[config.mk]
export PLATFORM = asap7
export DESIGN_NAME = npc_sequencer
export DESIGN_NICKNAME = d
export VERILOG_FILES = /design/src/rtl/npc_sequencer.sv
export SDC_FILE = /design/constraint.sdc
export NUM_CORES = 1
export LEC_CHECK = 0
export BUFFER_PORTS_ARGS = -buffer_cell BUFx2_ASAP7_75t_R
export CORE_MARGIN = 1
export CORE_UTILIZATION = 40
export CORNER = TC
export CTS_CLUSTER_SIZE = 8
export DETAILED_ROUTE_END_ITERATION = 8
export PLACE_DENSITY_LB_ADDON = 0.15
export SYNTH_ARGS = -nofsm -noshare
export SYNTH_HDL_FRONTEND = slang
export SYNTH_SLANG_ARGS = --single-unit
[constraint.sdc]
# times in ps, capacitances in fF
create_clock -name clk -period 280 [get_ports clk]
set_clock_uncertainty 10 [all_clocks]
set_input_delay 42 -clock clk [delete_from_list [all_inputs] [get_ports clk]]
set_output_delay 42 -clock clk [all_outputs]
set_load 1 [all_outputs]
[src/rtl/npc_sequencer.sv]
// Next-PC sequencer for the IF stage: redirect selection, stall buffering, delay-slot flag.
// Optional fetch-address fault check built when INSTR_ADDR_CHECK_EN is defined.
module npc_sequencer #(
   parameter logic [31:0] RESET_PC = 32'h0000_3000,
   parameter logic [31:0] EXC_PC   = 32'h0000_4180,
   parameter logic [31:0] TEXT_LO  = 32'h0000_3000,
   parameter logic [31:0] TEXT_HI  = 32'h0000_6ffc
) (
   input  logic        clk,
   input  logic        reset,
   input  logic [31:0] IF_PC,
   input  logic        stall,
   input  logic        D_br_valid,
   input  logic        D_br_taken,
   input  logic [31:0] D_br_target,
   input  logic        req,
   input  logic        eret,
   input  logic [31:0] EPC,
`ifdef INSTR_ADDR_CHECK_EN
   output logic        IF_excAdEL,
`endif
   output logic [31:0] NPC,
   output logic        enablePC,
   output logic        IF_BD
);

   typedef enum logic {
      S_IDLE = 1'b0,
      S_PEND = 1'b1
   } state_t;

   state_t      r_state;
   logic [31:0] r_pend_target;
   logic        r_bd_hold;

   logic        w_flush;
   logic        w_taken;
   logic        w_pend_valid;
   logic [31:0] w_seq_pc;
   logic [31:0] w_npc;

   assign w_flush      = req | eret;
   assign w_taken      = D_br_valid & D_br_taken;
   assign w_pend_valid = (r_state == S_PEND);
   assign w_seq_pc     = IF_PC + 32'd4;

   always_comb begin
      w_npc = w_seq_pc;
      priority case (1'b1)
         reset:        w_npc = RESET_PC;
         req:          w_npc = EXC_PC;
         eret:         w_npc = EPC;
         stall:        w_npc = IF_PC;
         w_pend_valid: w_npc = r_pend_target;
         w_taken:      w_npc = D_br_target;
         default:      w_npc = w_seq_pc;
      endcase
   end

   assign NPC      = w_npc;
   assign enablePC = reset | w_flush | ~stall;
   assign IF_BD    = (D_br_valid | r_bd_hold)
                   & ~w_flush & ~reset;

   // Exceptions and eret discard any buffered redirect.
   always_ff @(posedge clk) begin
      if (reset) begin
         r_state       <= S_IDLE;
         r_pend_target <= '0;
         r_bd_hold     <= 1'b0;
      end else if (w_flush || !stall) begin
         r_state   <= S_IDLE;
         r_bd_hold <= 1'b0;
      end else begin
         if (D_br_valid)
            r_bd_hold <= 1'b1;
         unique case (r_state)
            S_IDLE: begin
               if (w_taken) begin
                  r_state       <= S_PEND;
                  r_pend_target <= D_br_target;
               end
            end
            S_PEND: begin
               if (w_taken)
                  r_pend_target <= D_br_target;
            end
            default: r_state <= S_IDLE;
         endcase
      end
   end

`ifdef INSTR_ADDR_CHECK_EN
   logic w_misalign;
   logic w_out_range;

   assign w_misalign  = (IF_PC[1:0] != 2'b00);
   assign w_out_range = (IF_PC < TEXT_LO)
                      | (IF_PC > TEXT_HI);
   assign IF_excAdEL  = ~reset
                      & (w_misalign | w_out_range);
`endif

endmodule

==> flow_results.xml, run 1 <==
<?xml version="1.0" encoding="UTF-8"?>
<metrics>
  <group name="outcome">
    <metric name="run_status" unit="">complete, but fails checks</metric>
    <metric name="violated_checks" unit="">setup timing</metric>
  </group>
  <group name="logic_synthesis">
    <metric name="synth_comb_area_leader" unit="">compound AO/OA/AOI/OAI gates</metric>
    <metric name="yosys_synthesis_warning_count" unit="">1</metric>
    <metric name="syn_nets" unit="">557</metric>
    <metric name="yosysSeqAreaShare" unit="%">18.6</metric>
    <metric name="synthesis.instances" unit="">454</metric>
    <metric name="number_of_distinct_library_cells_after_synthesis" unit="">36</metric>
    <metric name="synth-adder-area-share" unit="%">0</metric>
    <metric name="syn_avg_cell_area" unit="sq um">0.117</metric>
    <metric name="yosys.area_share.simple" unit="%">31.4</metric>
    <metric name="synth_area" unit="sq um">53.3</metric>
    <metric name="synth_compound_gate_area_share" unit="%">36.8</metric>
    <metric name="postSynthRegisterBits" unit="">34</metric>
    <metric name="synthesized_area_fraction_occupied_by_xor_and_xnor_cells" unit="%">5.22</metric>
  </group>
  <group name="routing">
    <metric name="drt-total-wl" unit="mm">1.74</metric>
    <metric name="viasPerCell" unit="">7.52</metric>
    <metric name="drt_pass1_iterations" unit="">4</metric>
    <metric name="post_drt_wl_per_cell" unit="um">2.31</metric>
    <metric name="drtIter0Drc" unit="">159</metric>
    <metric name="route.vias.total" unit="">5650</metric>
    <metric name="post-route-drc-count" unit="">0</metric>
    <metric name="ant_nets" unit="">0</metric>
  </group>
  <group name="sta">
    <metric name="rsz0062_at_grt" unit="">true</metric>
    <metric name="final_critical_path_setup_slack" unit="ps">-70.2</metric>
    <metric name="finalHoldViolations" unit="">0</metric>
    <metric name="post-route-min-period" unit="ps">350</metric>
    <metric name="setup-violations-final" unit="">32</metric>
    <metric name="tightestPinTransition" unit="ps">69.8</metric>
    <metric name="max_slew_headroom" unit="%">78.2</metric>
    <metric name="timing_max_transition_violations_final" unit="">0</metric>
    <metric name="maxClockFrequency" unit="MHz">2860</metric>
    <metric name="post-route-period-util" unit="%">125</metric>
    <metric name="setup-tns-final" unit="ps">-1810</metric>
  </group>
  <group name="worst_setup_path">
    <metric name="timing.critical_path.max_delay_family" unit="">simple AND/OR/NAND/NOR gates</metric>
    <metric name="buf_inv_on_cp" unit="">3</metric>
    <metric name="slowest_delay" unit="ps">68</metric>
    <metric name="r2r_setup_slack" unit="ps">106</metric>
    <metric name="critPathCaptureType" unit="">primary output</metric>
    <metric name="timing.critical_path.from_type" unit="">flop</metric>
    <metric name="worst_ep_required_time" unit="ps">228</metric>
    <metric name="crit_path_top_delay_cell" unit="">DFFHQNx2_ASAP7_75t_R</metric>
    <metric name="ws_path_type" unit="">flop to primary output</metric>
    <metric name="crit_top_cell" unit="">OR3x1_ASAP7_75t_R</metric>
    <metric name="ff2ff_path_depth" unit="">4</metric>
    <metric name="timing.critical_path.cells" unit="">BUFx6f -&gt; BUFx12f -&gt; AND3x1 -&gt; OR3x1 -&gt; OR3x1 -&gt; AO32x1 -&gt; BUFx3</metric>
    <metric name="worstPathArrival" unit="ps">298</metric>
    <metric name="critical_path_depth" unit="">7</metric>
    <metric name="critPathMaxFanout" unit="">5</metric>
  </group>
  <group name="finish">
    <metric name="antenna_cells_inserted" unit="">0</metric>
    <metric name="nFillCells" unit="">745</metric>
    <metric name="most_common_cell_after_layout_fill_and_taps_aside" unit="">BUFx3_ASAP7_75t_R</metric>
    <metric name="fin_nets" unit="">769</metric>
    <metric name="drive_gt1_share" unit="%">63.0</metric>
    <metric name="syn_to_layout_area_delta" unit="%">44.7</metric>
    <metric name="mostFrequentLayoutCells" unit="">112 x BUFx3_ASAP7_75t_R, 103 x BUFx2_ASAP7_75t_R, 62 x OA211x2_ASAP7_75t_R</metric>
    <metric name="finish.cell_count_without_fillers" unit="">751</metric>
  </group>
  <group name="clock_network">
    <metric name="h-tree-depth" unit="">2</metric>
    <metric name="cts_buffer_depth" unit="">2</metric>
    <metric name="cts.root.buffer_cell" unit="">BUFx4_ASAP7_75t_R</metric>
    <metric name="clock_sink_count" unit="">34</metric>
    <metric name="worst_skew_pair.late_latency" unit="ps">57</metric>
    <metric name="tritoncts.num_buffers" unit="">5</metric>
    <metric name="tritoncts" unit="">done</metric>
    <metric name="worst_setup_hold_path_clk_slew" unit="ps">22</metric>
  </group>
  <group name="worst_hold_path">
    <metric name="hold_path_depth" unit="">2</metric>
    <metric name="worstHoldPathType" unit="">primary input to flop</metric>
  </group>
  <group name="power_and_ir_drop">
    <metric name="powerDensity" unit="nW/um^2">5540</metric>
    <metric name="leakage" unit="nW">80.5</metric>
    <metric name="worst_ir_drop_vdd" unit="V">0.00249</metric>
  </group>
  <group name="global_routing">
    <metric name="grt_max_degree" unit="">30</metric>
    <metric name="groute.usage.overall" unit="%">11.4</metric>
    <metric name="grt_pass1_vias" unit="">5342</metric>
    <metric name="globalRouteOverflowTotal" unit="">0</metric>
    <metric name="grt_pass1_wl" unit="mm">2.63</metric>
  </group>
  <group name="placement">
    <metric name="last_weighted_congestion_value_of_the_routability_driven_placer" unit="">0.568</metric>
    <metric name="port_buffers" unit="">136</metric>
    <metric name="detail_placement_hpwl" unit="mm">1.34</metric>
    <metric name="placed_cells_incl_taps" unit="">731</metric>
  </group>
  <group name="die">
    <metric name="dieWidth" unit="um">13.5</metric>
    <metric name="fp.dieArea" unit="sq um">183</metric>
    <metric name="ioPinCount" unit="">137</metric>
    <metric name="num_rows" unit="">42</metric>
    <metric name="start_util" unit="%">40.9</metric>
    <metric name="design.core.area" unit="sq um">130</metric>
    <metric name="dieHeight" unit="um">13.5</metric>
  </group>
  <group name="job">
    <metric name="max-cap-violations" unit="">0</metric>
  </group>
</metrics>
## state kept, by name, summed over array words and instances, names as in the netlist
| signal | cells |
|---|---|
| r_pend_target | 32 |
| r_bd_hold | 1 |
| r_state | 1 |
## through the flow
step / utilization, % / power, mW / cell area (sq um) / hold slack [ps] / setup slack (ps)
2_1_floorplan: - / 0.250 / 54.0 / 51.4 / -14.9
3_3_place_gp: 55.7 / 0.325 / 72.7 / 69.3 / -49.1
3_5_place_dp: 55.7 / 0.326 / 72.7 / 69.2 / -50.9
4_1_cts: 58.4 / 0.426 / 76.2 / 4.00 / -71.5
5_1_grt: 59.1 / 0.441 / 77.1 / 2.30 / -79.7
6_report: 59.1 / 0.428 / 77.1 / 5.76 / -70.2
## Yosys cell counts
cell type	number	area, sq um
AND2x2_ASAP7_75t_R	22	1.92
AND3x1_ASAP7_75t_R	27	2.36
AND4x1_ASAP7_75t_R	15	1.53
AND4x2_ASAP7_75t_R	6	0.700
AND5x1_ASAP7_75t_R	5	0.583
AND5x2_ASAP7_75t_R	5	1.46
AO21x1_ASAP7_75t_R	19	1.66
AO21x2_ASAP7_75t_R	3	0.306
AO221x1_ASAP7_75t_R	10	1.46
AO221x2_ASAP7_75t_R	1	0.160
AO222x2_ASAP7_75t_R	5	0.875
AO22x1_ASAP7_75t_R	5	0.656
AO32x1_ASAP7_75t_R	2	0.233
AOI211x1_ASAP7_75t_R	3	0.525
AOI21x1_ASAP7_75t_R	7	0.816
BUFx2_ASAP7_75t_R	36	2.62
BUFx3_ASAP7_75t_R	2	0.175
BUFx6f_ASAP7_75t_R	3	0.437
DFFHQNx1_ASAP7_75t_R	34	9.91
INVx1_ASAP7_75t_R	23	1.01
NAND2x1_ASAP7_75t_R	40	3.50
NAND3x1_ASAP7_75t_R	1	0.160
NOR2x1_ASAP7_75t_R	12	1.05
NOR3x1_ASAP7_75t_R	2	0.321
OA211x2_ASAP7_75t_R	62	7.23
OA21x2_ASAP7_75t_R	33	3.37
OA31x2_ASAP7_75t_R	1	0.219
OAI21x1_ASAP7_75t_R	17	1.98
OAI22x1_ASAP7_75t_R	1	0.146
OR2x2_ASAP7_75t_R	7	0.612
OR2x4_ASAP7_75t_R	1	0.117
OR3x1_ASAP7_75t_R	23	2.01
OR4x1_ASAP7_75t_R	4	0.408
XNOR2x2_ASAP7_75t_R	1	0.160
XOR2x1_ASAP7_75t_R	4	0.700
XOR2x2_ASAP7_75t_R	12	1.92
## path summary, 6_finish.rpt
check / startpoint / end
max: r_state / NPC[16]
min: D_br_target[6] / r_pend_target[6]
max reg2reg: r_state / r_state
min reg2reg: r_pend_target[6] / r_pend_target[6]
## layout make-up
cell class | instances | area (sq um) | area share, %
timing repair buffer | 246 | 22.8 | 29.6
clock buffer | 8 | 0.773 | 1.00
sequential | 34 | 9.93 | 12.9
tap | 84 | 2.45 | 3.18
inverter | 23 | 1.05 | 1.36
multi-input combinational | 356 | 40.1 | 52.0
## repair_timing
action	CTS	global route
gates resized for setup	62	22
hold buffers	0	0
cloned	4	1
setup endpoints to repair	32	32
pin swaps	24	21
setup buffers	3	7
## power breakdown
part	internal, mW	leakage (nW)	total, mW	switching [mW]
Combinational	0.104	72.1	0.180	0.0759
Clock	0.0458	0.870	0.0975	0.0517
Sequential	0.148	7.53	0.150	0.00248
Total	0.297	80.5	0.428	0.130
## worst register-to-register path, stage by stage (launching register included)
cell and delay (ps):
DFFHQNx2_ASAP7_75t_R 68, BUFx6f_ASAP7_75t_R 28, BUFx12f_ASAP7_75t_R 21, NAND2x1_ASAP7_75t_R 17
AND2x2_ASAP7_75t_R 21
## kinds of logic after synthesis
logic type,after synthesis
AND/OR/NAND/NOR,170
AO/OA/AOI/OAI,169
buffers and inverters,64
flip-flops,34
XOR/XNOR,17
## routing by layer
| metal | GRT usage (%) | up-vias | routed length (um) |
|---|---|---|---|
| M1 | - | 2128 | - |
| M2 | 24.1 | 3021 | 628 |
| M3 | 23.9 | 420 | 843 |
| M4 | 4.39 | 81 | 195 |
| M5 | 3.12 | 0 | 67 |
| M6 | 0 | 0 | 0 |
| M7 | 0 | - | 0 |
No activity file was read; power rests on OpenSTA's default activity.
==> inputs of run 2 (changes only) <==
--- a/config.mk
+++ b/config.mk
@@ -7,8 +7,9 @@
 export LEC_CHECK = 0
 export BUFFER_PORTS_ARGS = -buffer_cell BUFx2_ASAP7_75t_R
 export CORE_MARGIN = 1
-export CORE_UTILIZATION = 40
+export CORE_UTILIZATION = 48
 export CORNER = TC
+export CTS_CLUSTER_DIAMETER = 30
 export CTS_CLUSTER_SIZE = 8
 export DETAILED_ROUTE_END_ITERATION = 8
 export PLACE_DENSITY_LB_ADDON = 0.15
==> flow_results.xml, run 2 (synthesized netlist as in run 1, its figures left out) <==
<?xml version="1.0" encoding="UTF-8"?>
<metrics>
  <group name="sta">
    <metric name="tightestPinTransition" unit="ps">78.6</metric>
    <metric name="timing_max_transition_violations_final" unit="">0</metric>
    <metric name="setup-tns-final" unit="ps">-1747</metric>
    <metric name="final_critical_path_setup_slack" unit="ps">-70.2</metric>
    <metric name="setup-violations-final" unit="">32</metric>
    <metric name="post-route-min-period" unit="ps">350</metric>
    <metric name="rsz0062_at_grt" unit="">true</metric>
    <metric name="post-route-period-util" unit="%">125</metric>
    <metric name="maxClockFrequency" unit="MHz">2860</metric>
    <metric name="max_slew_headroom" unit="%">75.4</metric>
    <metric name="finalHoldViolations" unit="">0</metric>
  </group>
  <group name="finish">
    <metric name="most_flop_heavy_register" unit="">r_pend_target</metric>
    <metric name="antenna_cells_inserted" unit="">0</metric>
    <metric name="most_common_cell_after_layout_fill_and_taps_aside" unit="">BUFx2_ASAP7_75t_R</metric>
    <metric name="drive_gt1_share" unit="%">62.8</metric>
    <metric name="layout_top_registers" unit="">r_pend_target: 32 flops, r_bd_hold: 1 flops, r_state: 1 flops</metric>
    <metric name="finish.cell_count_without_fillers" unit="">742</metric>
    <metric name="largest_reg_flops" unit="">32</metric>
    <metric name="mostFrequentLayoutCells" unit="">119 x BUFx2_ASAP7_75t_R, 102 x BUFx3_ASAP7_75t_R, 62 x OA211x2_ASAP7_75t_R</metric>
    <metric name="fin_nets" unit="">768</metric>
    <metric name="finalCoreUtilization" unit="%">70.3</metric>
    <metric name="syn_to_layout_area_delta" unit="%">41.6</metric>
    <metric name="nFillCells" unit="">570</metric>
  </group>
  <group name="die">
    <metric name="num_rows" unit="">38</metric>
    <metric name="design.core.area" unit="sq um">107</metric>
    <metric name="dieWidth" unit="um">12.5</metric>
    <metric name="fp.dieArea" unit="sq um">157</metric>
    <metric name="dieHeight" unit="um">12.5</metric>
    <metric name="start_util" unit="%">49.6</metric>
    <metric name="ioPinCount" unit="">137</metric>
  </group>
  <group name="worst_setup_path">
    <metric name="crit_top_cell" unit="">AND4x1_ASAP7_75t_R</metric>
    <metric name="crit_path_top_delay_cell" unit="">DFFHQNx2_ASAP7_75t_R</metric>
    <metric name="worst_ep_required_time" unit="ps">228</metric>
    <metric name="slowest_delay" unit="ps">72</metric>
    <metric name="ws_path_type" unit="">flop to primary output</metric>
    <metric name="timing.critical_path.cells" unit="">BUFx6f -&gt; OR2x2 -&gt; AND4x1 -&gt; AND4x1 -&gt; NOR3x1 -&gt; AO22x1 -&gt; BUFx3</metric>
    <metric name="critPathMaxFanout" unit="">5</metric>
    <metric name="timing.critical_path.from_type" unit="">flop</metric>
    <metric name="buf_inv_on_cp" unit="">2</metric>
    <metric name="ff2ff_path_depth" unit="">6</metric>
    <metric name="regToRegEndpoint" unit="">r_state</metric>
    <metric name="r2r_setup_slack" unit="ps">72</metric>
    <metric name="worstPathArrival" unit="ps">298</metric>
    <metric name="critPathCaptureType" unit="">primary output</metric>
    <metric name="regToRegStartpoint" unit="">r_state</metric>
    <metric name="timing.critical_path.max_delay_family" unit="">simple AND/OR/NAND/NOR gates</metric>
  </group>
  <group name="worst_hold_path">
    <metric name="worstHoldPathType" unit="">primary input to flop</metric>
    <metric name="worst_hold_start" unit="">D_br_target[6]</metric>
    <metric name="hold_path_depth" unit="">2</metric>
    <metric name="holdPathEnd" unit="">r_pend_target[6]</metric>
  </group>
  <group name="routing">
    <metric name="route.vias.total" unit="">5610</metric>
    <metric name="drtIter0Drc" unit="">137</metric>
    <metric name="post_drt_wl_per_cell" unit="um">2.20</metric>
    <metric name="drt_pass1_iterations" unit="">3</metric>
    <metric name="viasPerCell" unit="">7.56</metric>
    <metric name="post-route-drc-count" unit="">0</metric>
    <metric name="ant_nets" unit="">0</metric>
    <metric name="drt-total-wl" unit="mm">1.63</metric>
  </group>
  <group name="power_and_ir_drop">
    <metric name="powerDensity" unit="nW/um^2">5540</metric>
    <metric name="worst_ir_drop_vdd" unit="V">0.00254</metric>
    <metric name="leakage" unit="nW">75.5</metric>
    <metric name="power.total" unit="mW">0.418</metric>
  </group>
  <group name="placement">
    <metric name="last_weighted_congestion_value_of_the_routability_driven_placer" unit="">0.574</metric>
    <metric name="detail_placement_hpwl" unit="mm">1.30</metric>
    <metric name="post-place-ws" unit="ps">-49.9</metric>
    <metric name="placed_cells_incl_taps" unit="">725</metric>
    <metric name="port_buffers" unit="">136</metric>
  </group>
  <group name="clock_network">
    <metric name="cts_buffer_depth" unit="">2</metric>
    <metric name="h-tree-depth" unit="">2</metric>
    <metric name="tritoncts" unit="">done</metric>
    <metric name="worst_setup_hold_path_clk_slew" unit="ps">36</metric>
    <metric name="worst_skew_pair.late_latency" unit="ps">54</metric>
    <metric name="clock_sink_count" unit="">34</metric>
    <metric name="cts.root.buffer_cell" unit="">BUFx2_ASAP7_75t_R</metric>
    <metric name="tritoncts.num_buffers" unit="">5</metric>
  </group>
  <group name="outcome">
    <metric name="run_status" unit="">complete, but fails checks</metric>
    <metric name="violated_checks" unit="">setup timing</metric>
  </group>
  <group name="global_routing">
    <metric name="groute.usage.overall" unit="%">12.8</metric>
    <metric name="globalRouteOverflowTotal" unit="">0</metric>
    <metric name="grt_max_degree" unit="">33</metric>
    <metric name="grt_pass1_vias" unit="">5369</metric>
    <metric name="grt_pass1_wl" unit="mm">2.54</metric>
  </group>
  <group name="job">
    <metric name="max-cap-violations" unit="">0</metric>
  </group>
</metrics>
run 2: changes by cell type in the layout (fill, tap and decap cells not counted), sizes merged:
cell,previous run,this run
BUF,254,253
run 2: metrics by stage:
stage / hold WS, ps / cell area [sq um]
finish: 4.41 / 75.5
global route: 0.0609 / 75.5
CTS: 3.08 / 75.0
detailed placement: 69.3 / 72.5
global placement: 69.2 / 72.5
floorplan: 51.4 / 54.0
run 2: layer usage:
layer,up-vias,track usage [%],routed length (um),share of wire [%]
M5,0,4.04,75,4.6
M6,0,0,0,0
M2,2949,27.2,545,33
M1,2127,-,-,-
M3,453,26.8,803,49
M4,81,4.09,210,13
M7,-,0,0,0
run 2: what timing repair did:
action	in CTS	in global routing
hold buffers	0	2
setup endpoints to repair	32	32
gates cloned	0	0
gates resized for setup	44	9
pin swaps	17	9
setup buffers	6	1
endpoints found under the hold margin	0	2
run 2: layout make-up:
cell class | instances | area (sq um) | share of cell area (%)
Timing Repair Buffer | 245 | 21.9 | 29.0
Multi-Input combinational cell | 356 | 39.7 | 52.6
Sequential cell | 34 | 9.93 | 13.1
Clock buffer | 8 | 0.714 | 0.946
Tap cell | 76 | 2.22 | 2.93
Inverter | 23 | 1.08 | 1.43
run 2: worst max path at each step:
stage,endpoint,depth (start not counted),slack (ps),startpoint
after detailed placement,NPC[12],8,-50,IF_PC[6]
after floorplan,NPC[17],7,-15,IF_PC[3]
after CTS,NPC[31],7,-70,r_state
final,NPC[31],7,-70,r_state
after global routing,NPC[31],7,-81,r_state
after global placement,NPC[12],8,-47,IF_PC[6]
run 2: power by group:
group          switching, mW  internal [mW]
sequential           0.00256          0.147
clock                 0.0533         0.0375
combinational         0.0745          0.103
==> inputs of run 3 (changes only) <==
--- a/config.mk
+++ b/config.mk
@@ -7,8 +7,9 @@
 export LEC_CHECK = 0
 export BUFFER_PORTS_ARGS = -buffer_cell BUFx2_ASAP7_75t_R
 export CORE_MARGIN = 1
-export CORE_UTILIZATION = 48
+export CORE_UTILIZATION = 49
 export CORNER = TC
+export CTS_BUF_LIST = BUFx4_ASAP7_75t_R
 export CTS_CLUSTER_DIAMETER = 30
 export CTS_CLUSTER_SIZE = 8
 export DETAILED_ROUTE_END_ITERATION = 8
==> flow_results.xml, run 3 (synthesized netlist as in run 1, its figures left out) <==
<?xml version="1.0" encoding="UTF-8"?>
<metrics>
  <group name="routing">
    <metric name="ant_nets" unit="">0</metric>
    <metric name="drtIter0Drc" unit="">122</metric>
    <metric name="viasPerCell" unit="">7.47</metric>
    <metric name="route.vias.total" unit="">5472</metric>
    <metric name="post-route-drc-count" unit="">0</metric>
    <metric name="post_drt_wl_per_cell" unit="um">2.21</metric>
    <metric name="drt_pass1_iterations" unit="">4</metric>
    <metric name="drt-total-wl" unit="mm">1.62</metric>
  </group>
  <group name="global_routing">
    <metric name="globalRouteOverflowTotal" unit="">0</metric>
    <metric name="grt_pass1_wl" unit="mm">2.55</metric>
    <metric name="grt_pass1_vias" unit="">5487</metric>
    <metric name="grt_max_degree" unit="">34</metric>
    <metric name="groute.usage.overall" unit="%">12.9</metric>
  </group>
  <group name="clock_network">
    <metric name="tritoncts.num_buffers" unit="">5</metric>
    <metric name="clock_sink_count" unit="">34</metric>
    <metric name="worst_skew_pair.late_latency" unit="ps">57</metric>
    <metric name="cts_buffer_depth" unit="">2</metric>
    <metric name="h-tree-depth" unit="">2</metric>
    <metric name="worst_setup_hold_path_clk_slew" unit="ps">23</metric>
    <metric name="cts.root.buffer_cell" unit="">BUFx4_ASAP7_75t_R</metric>
    <metric name="tritoncts" unit="">done</metric>
  </group>
  <group name="sta">
    <metric name="maxClockFrequency" unit="MHz">2880</metric>
    <metric name="post-route-min-period" unit="ps">347</metric>
    <metric name="finalHoldViolations" unit="">0</metric>
    <metric name="finalHoldWorstSlack" unit="ps">4.89</metric>
    <metric name="post-route-period-util" unit="%">124</metric>
    <metric name="rsz0062_at_grt" unit="">true</metric>
    <metric name="final_critical_path_setup_slack" unit="ps">-66.9</metric>
    <metric name="max_slew_headroom" unit="%">73.1</metric>
    <metric name="setup-violations-final" unit="">32</metric>
    <metric name="tightestPinTransition" unit="ps">86.1</metric>
    <metric name="timing_max_transition_violations_final" unit="">0</metric>
  </group>
  <group name="outcome">
    <metric name="violated_checks" unit="">setup timing</metric>
    <metric name="run_status" unit="">complete, but fails checks</metric>
  </group>
  <group name="worst_setup_path">
    <metric name="regToRegStartpoint" unit="">r_state</metric>
    <metric name="ff2ff_path_depth" unit="">3</metric>
    <metric name="worst_ep_required_time" unit="ps">228</metric>
    <metric name="critPathCaptureType" unit="">primary output</metric>
    <metric name="ws_path_type" unit="">flop to primary output</metric>
    <metric name="critPathMaxFanout" unit="">9</metric>
    <metric name="crit_start" unit="">r_state</metric>
    <metric name="timing.critical_path.from_type" unit="">flop</metric>
    <metric name="worstPathArrival" unit="ps">295</metric>
  </group>
  <group name="placement">
    <metric name="port_buffers" unit="">136</metric>
    <metric name="last_weighted_congestion_value_of_the_routability_driven_placer" unit="">0.561</metric>
    <metric name="detail_placement_hpwl" unit="mm">1.29</metric>
    <metric name="placed_cells_incl_taps" unit="">722</metric>
  </group>
  <group name="power_and_ir_drop">
    <metric name="sequential_share_of_power" unit="%">35.4</metric>
    <metric name="switching_share" unit="%">30.7</metric>
    <metric name="p_clk_share" unit="%">23.4</metric>
    <metric name="leakage" unit="nW">73.1</metric>
    <metric name="powerDensity" unit="nW/um^2">5700</metric>
    <metric name="internal_power" unit="mW">0.293</metric>
    <metric name="switchingPower" unit="mW">0.130</metric>
    <metric name="worst_ir_drop_vdd" unit="V">0.00290</metric>
    <metric name="power.share.combinational" unit="%">41.1</metric>
  </group>
  <group name="finish">
    <metric name="syn_to_layout_area_delta" unit="%">39.3</metric>
    <metric name="most_common_cell_after_layout_fill_and_taps_aside" unit="">BUFx2_ASAP7_75t_R</metric>
    <metric name="finish.cell_count_without_fillers" unit="">733</metric>
    <metric name="largest_reg_flops" unit="">32</metric>
    <metric name="layout_top_registers" unit="">r_pend_target: 32 flops, r_bd_hold: 1 flops, r_state: 1 flops</metric>
    <metric name="antenna_cells_inserted" unit="">0</metric>
    <metric name="drive_gt1_share" unit="%">62.3</metric>
    <metric name="fin_nets" unit="">759</metric>
    <metric name="mostFrequentLayoutCells" unit="">121 x BUFx2_ASAP7_75t_R, 92 x BUFx3_ASAP7_75t_R, 62 x OA211x2_ASAP7_75t_R</metric>
    <metric name="most_flop_heavy_register" unit="">r_pend_target</metric>
  </group>
  <group name="job">
    <metric name="max-cap-violations" unit="">0</metric>
  </group>
  <group name="die">
    <metric name="dieWidth" unit="um">12.4</metric>
    <metric name="design.core.area" unit="sq um">106</metric>
    <metric name="dieHeight" unit="um">12.4</metric>
    <metric name="ioPinCount" unit="">137</metric>
    <metric name="num_rows" unit="">38</metric>
    <metric name="start_util" unit="%">50.1</metric>
    <metric name="fp.dieArea" unit="sq um">155</metric>
  </group>
  <group name="worst_hold_path">
    <metric name="worstHoldPathType" unit="">primary input to flop</metric>
    <metric name="hold_path_depth" unit="">2</metric>
    <metric name="worst_hold_start" unit="">D_br_target[0]</metric>
  </group>
</metrics>
==> run 3: changes by cell type in the layout (fill, tap and decap cells not counted), sizes merged <==
cell	previous run	this run
BUF	253	243
INV	23	24
==> run 3: timing repair <==
item                                    in CTS  in global routing
hold buffers                                 0                  0
hold endpoints to repair                     0                  0
endpoints found under the setup margin      32                 32
pin swaps                                    8                  2
setup buffers                                3                  0
gates resized for setup                     34                  2
==> run 3: cell type report <==
cell class / count / area [sq um]
Tap cell: 76 / 2.22
Clock buffer: 7 / 0.714
Fill cell: 597 / 32.1
Sequential cell: 34 / 9.93
Multi-Input combinational cell: 356 / 39.7
Inverter: 23 / 1.02
Clock inverter: 1 / 0.0583
Timing Repair Buffer: 236 / 20.7
==> run 3: metrics by stage <==
step | cell area [sq um] | TNS (ps) | power [mW] | setup slack [ps] | utilization (%)
floorplan | 54.0 | -57.7 | 0.250 | -14.9 | -
global placement | 72.0 | -1429 | 0.323 | -50.5 | 67.7
detailed placement | 72.0 | -1458 | 0.324 | -52.4 | 67.7
CTS | 74.2 | -1728 | 0.422 | -66.2 | 69.7
global route | 74.3 | -1968 | 0.435 | -75.0 | 69.8
finish | 74.3 | -1773 | 0.423 | -66.9 | 69.8
==> run 3: power groups by stage <==
stage	combinational [mW]	sequential [mW]	clock (mW)
6_report	0.174	0.150	0.0992
2_1_floorplan	0.0938	0.156	0
3_3_place_gp	0.167	0.156	0
5_1_grt	0.181	0.150	0.104
3_5_place_dp	0.168	0.156	0
4_1_cts	0.173	0.150	0.0997
==> run 3: worst paths after layout <==
| kind | slack (ps) | endpoint |
|---|---|---|
| worst max-delay path | -67 | NPC[5] |
| worst min-delay path | 5 | r_pend_target[0] |
| worst max register to register | 112 | r_state |
| worst min register to register | 73 | r_pend_target[2] |
==> run 3: metal layers <==
metal  wire, um  share of wire, %  vias up  global-route usage, %
M1            -                 -     2108                      -
M2          541                33     2867                   26.9
M3          810                50      419                   27.5
M4          208                13       78                   4.82
M5           63               3.9        0                   3.43
M6            0                 0        0                      0
M7            0                 0        -                      0
==> run 3: critical path, cell delays in order, from the launching register on <==
cell                  delay [ps]
DFFHQNx2_ASAP7_75t_R          77
BUFx3_ASAP7_75t_R             34
OA211x2_ASAP7_75t_R           40
AO21x1_ASAP7_75t_R            23
AO222x2_ASAP7_75t_R           41
BUFx2_ASAP7_75t_R             21
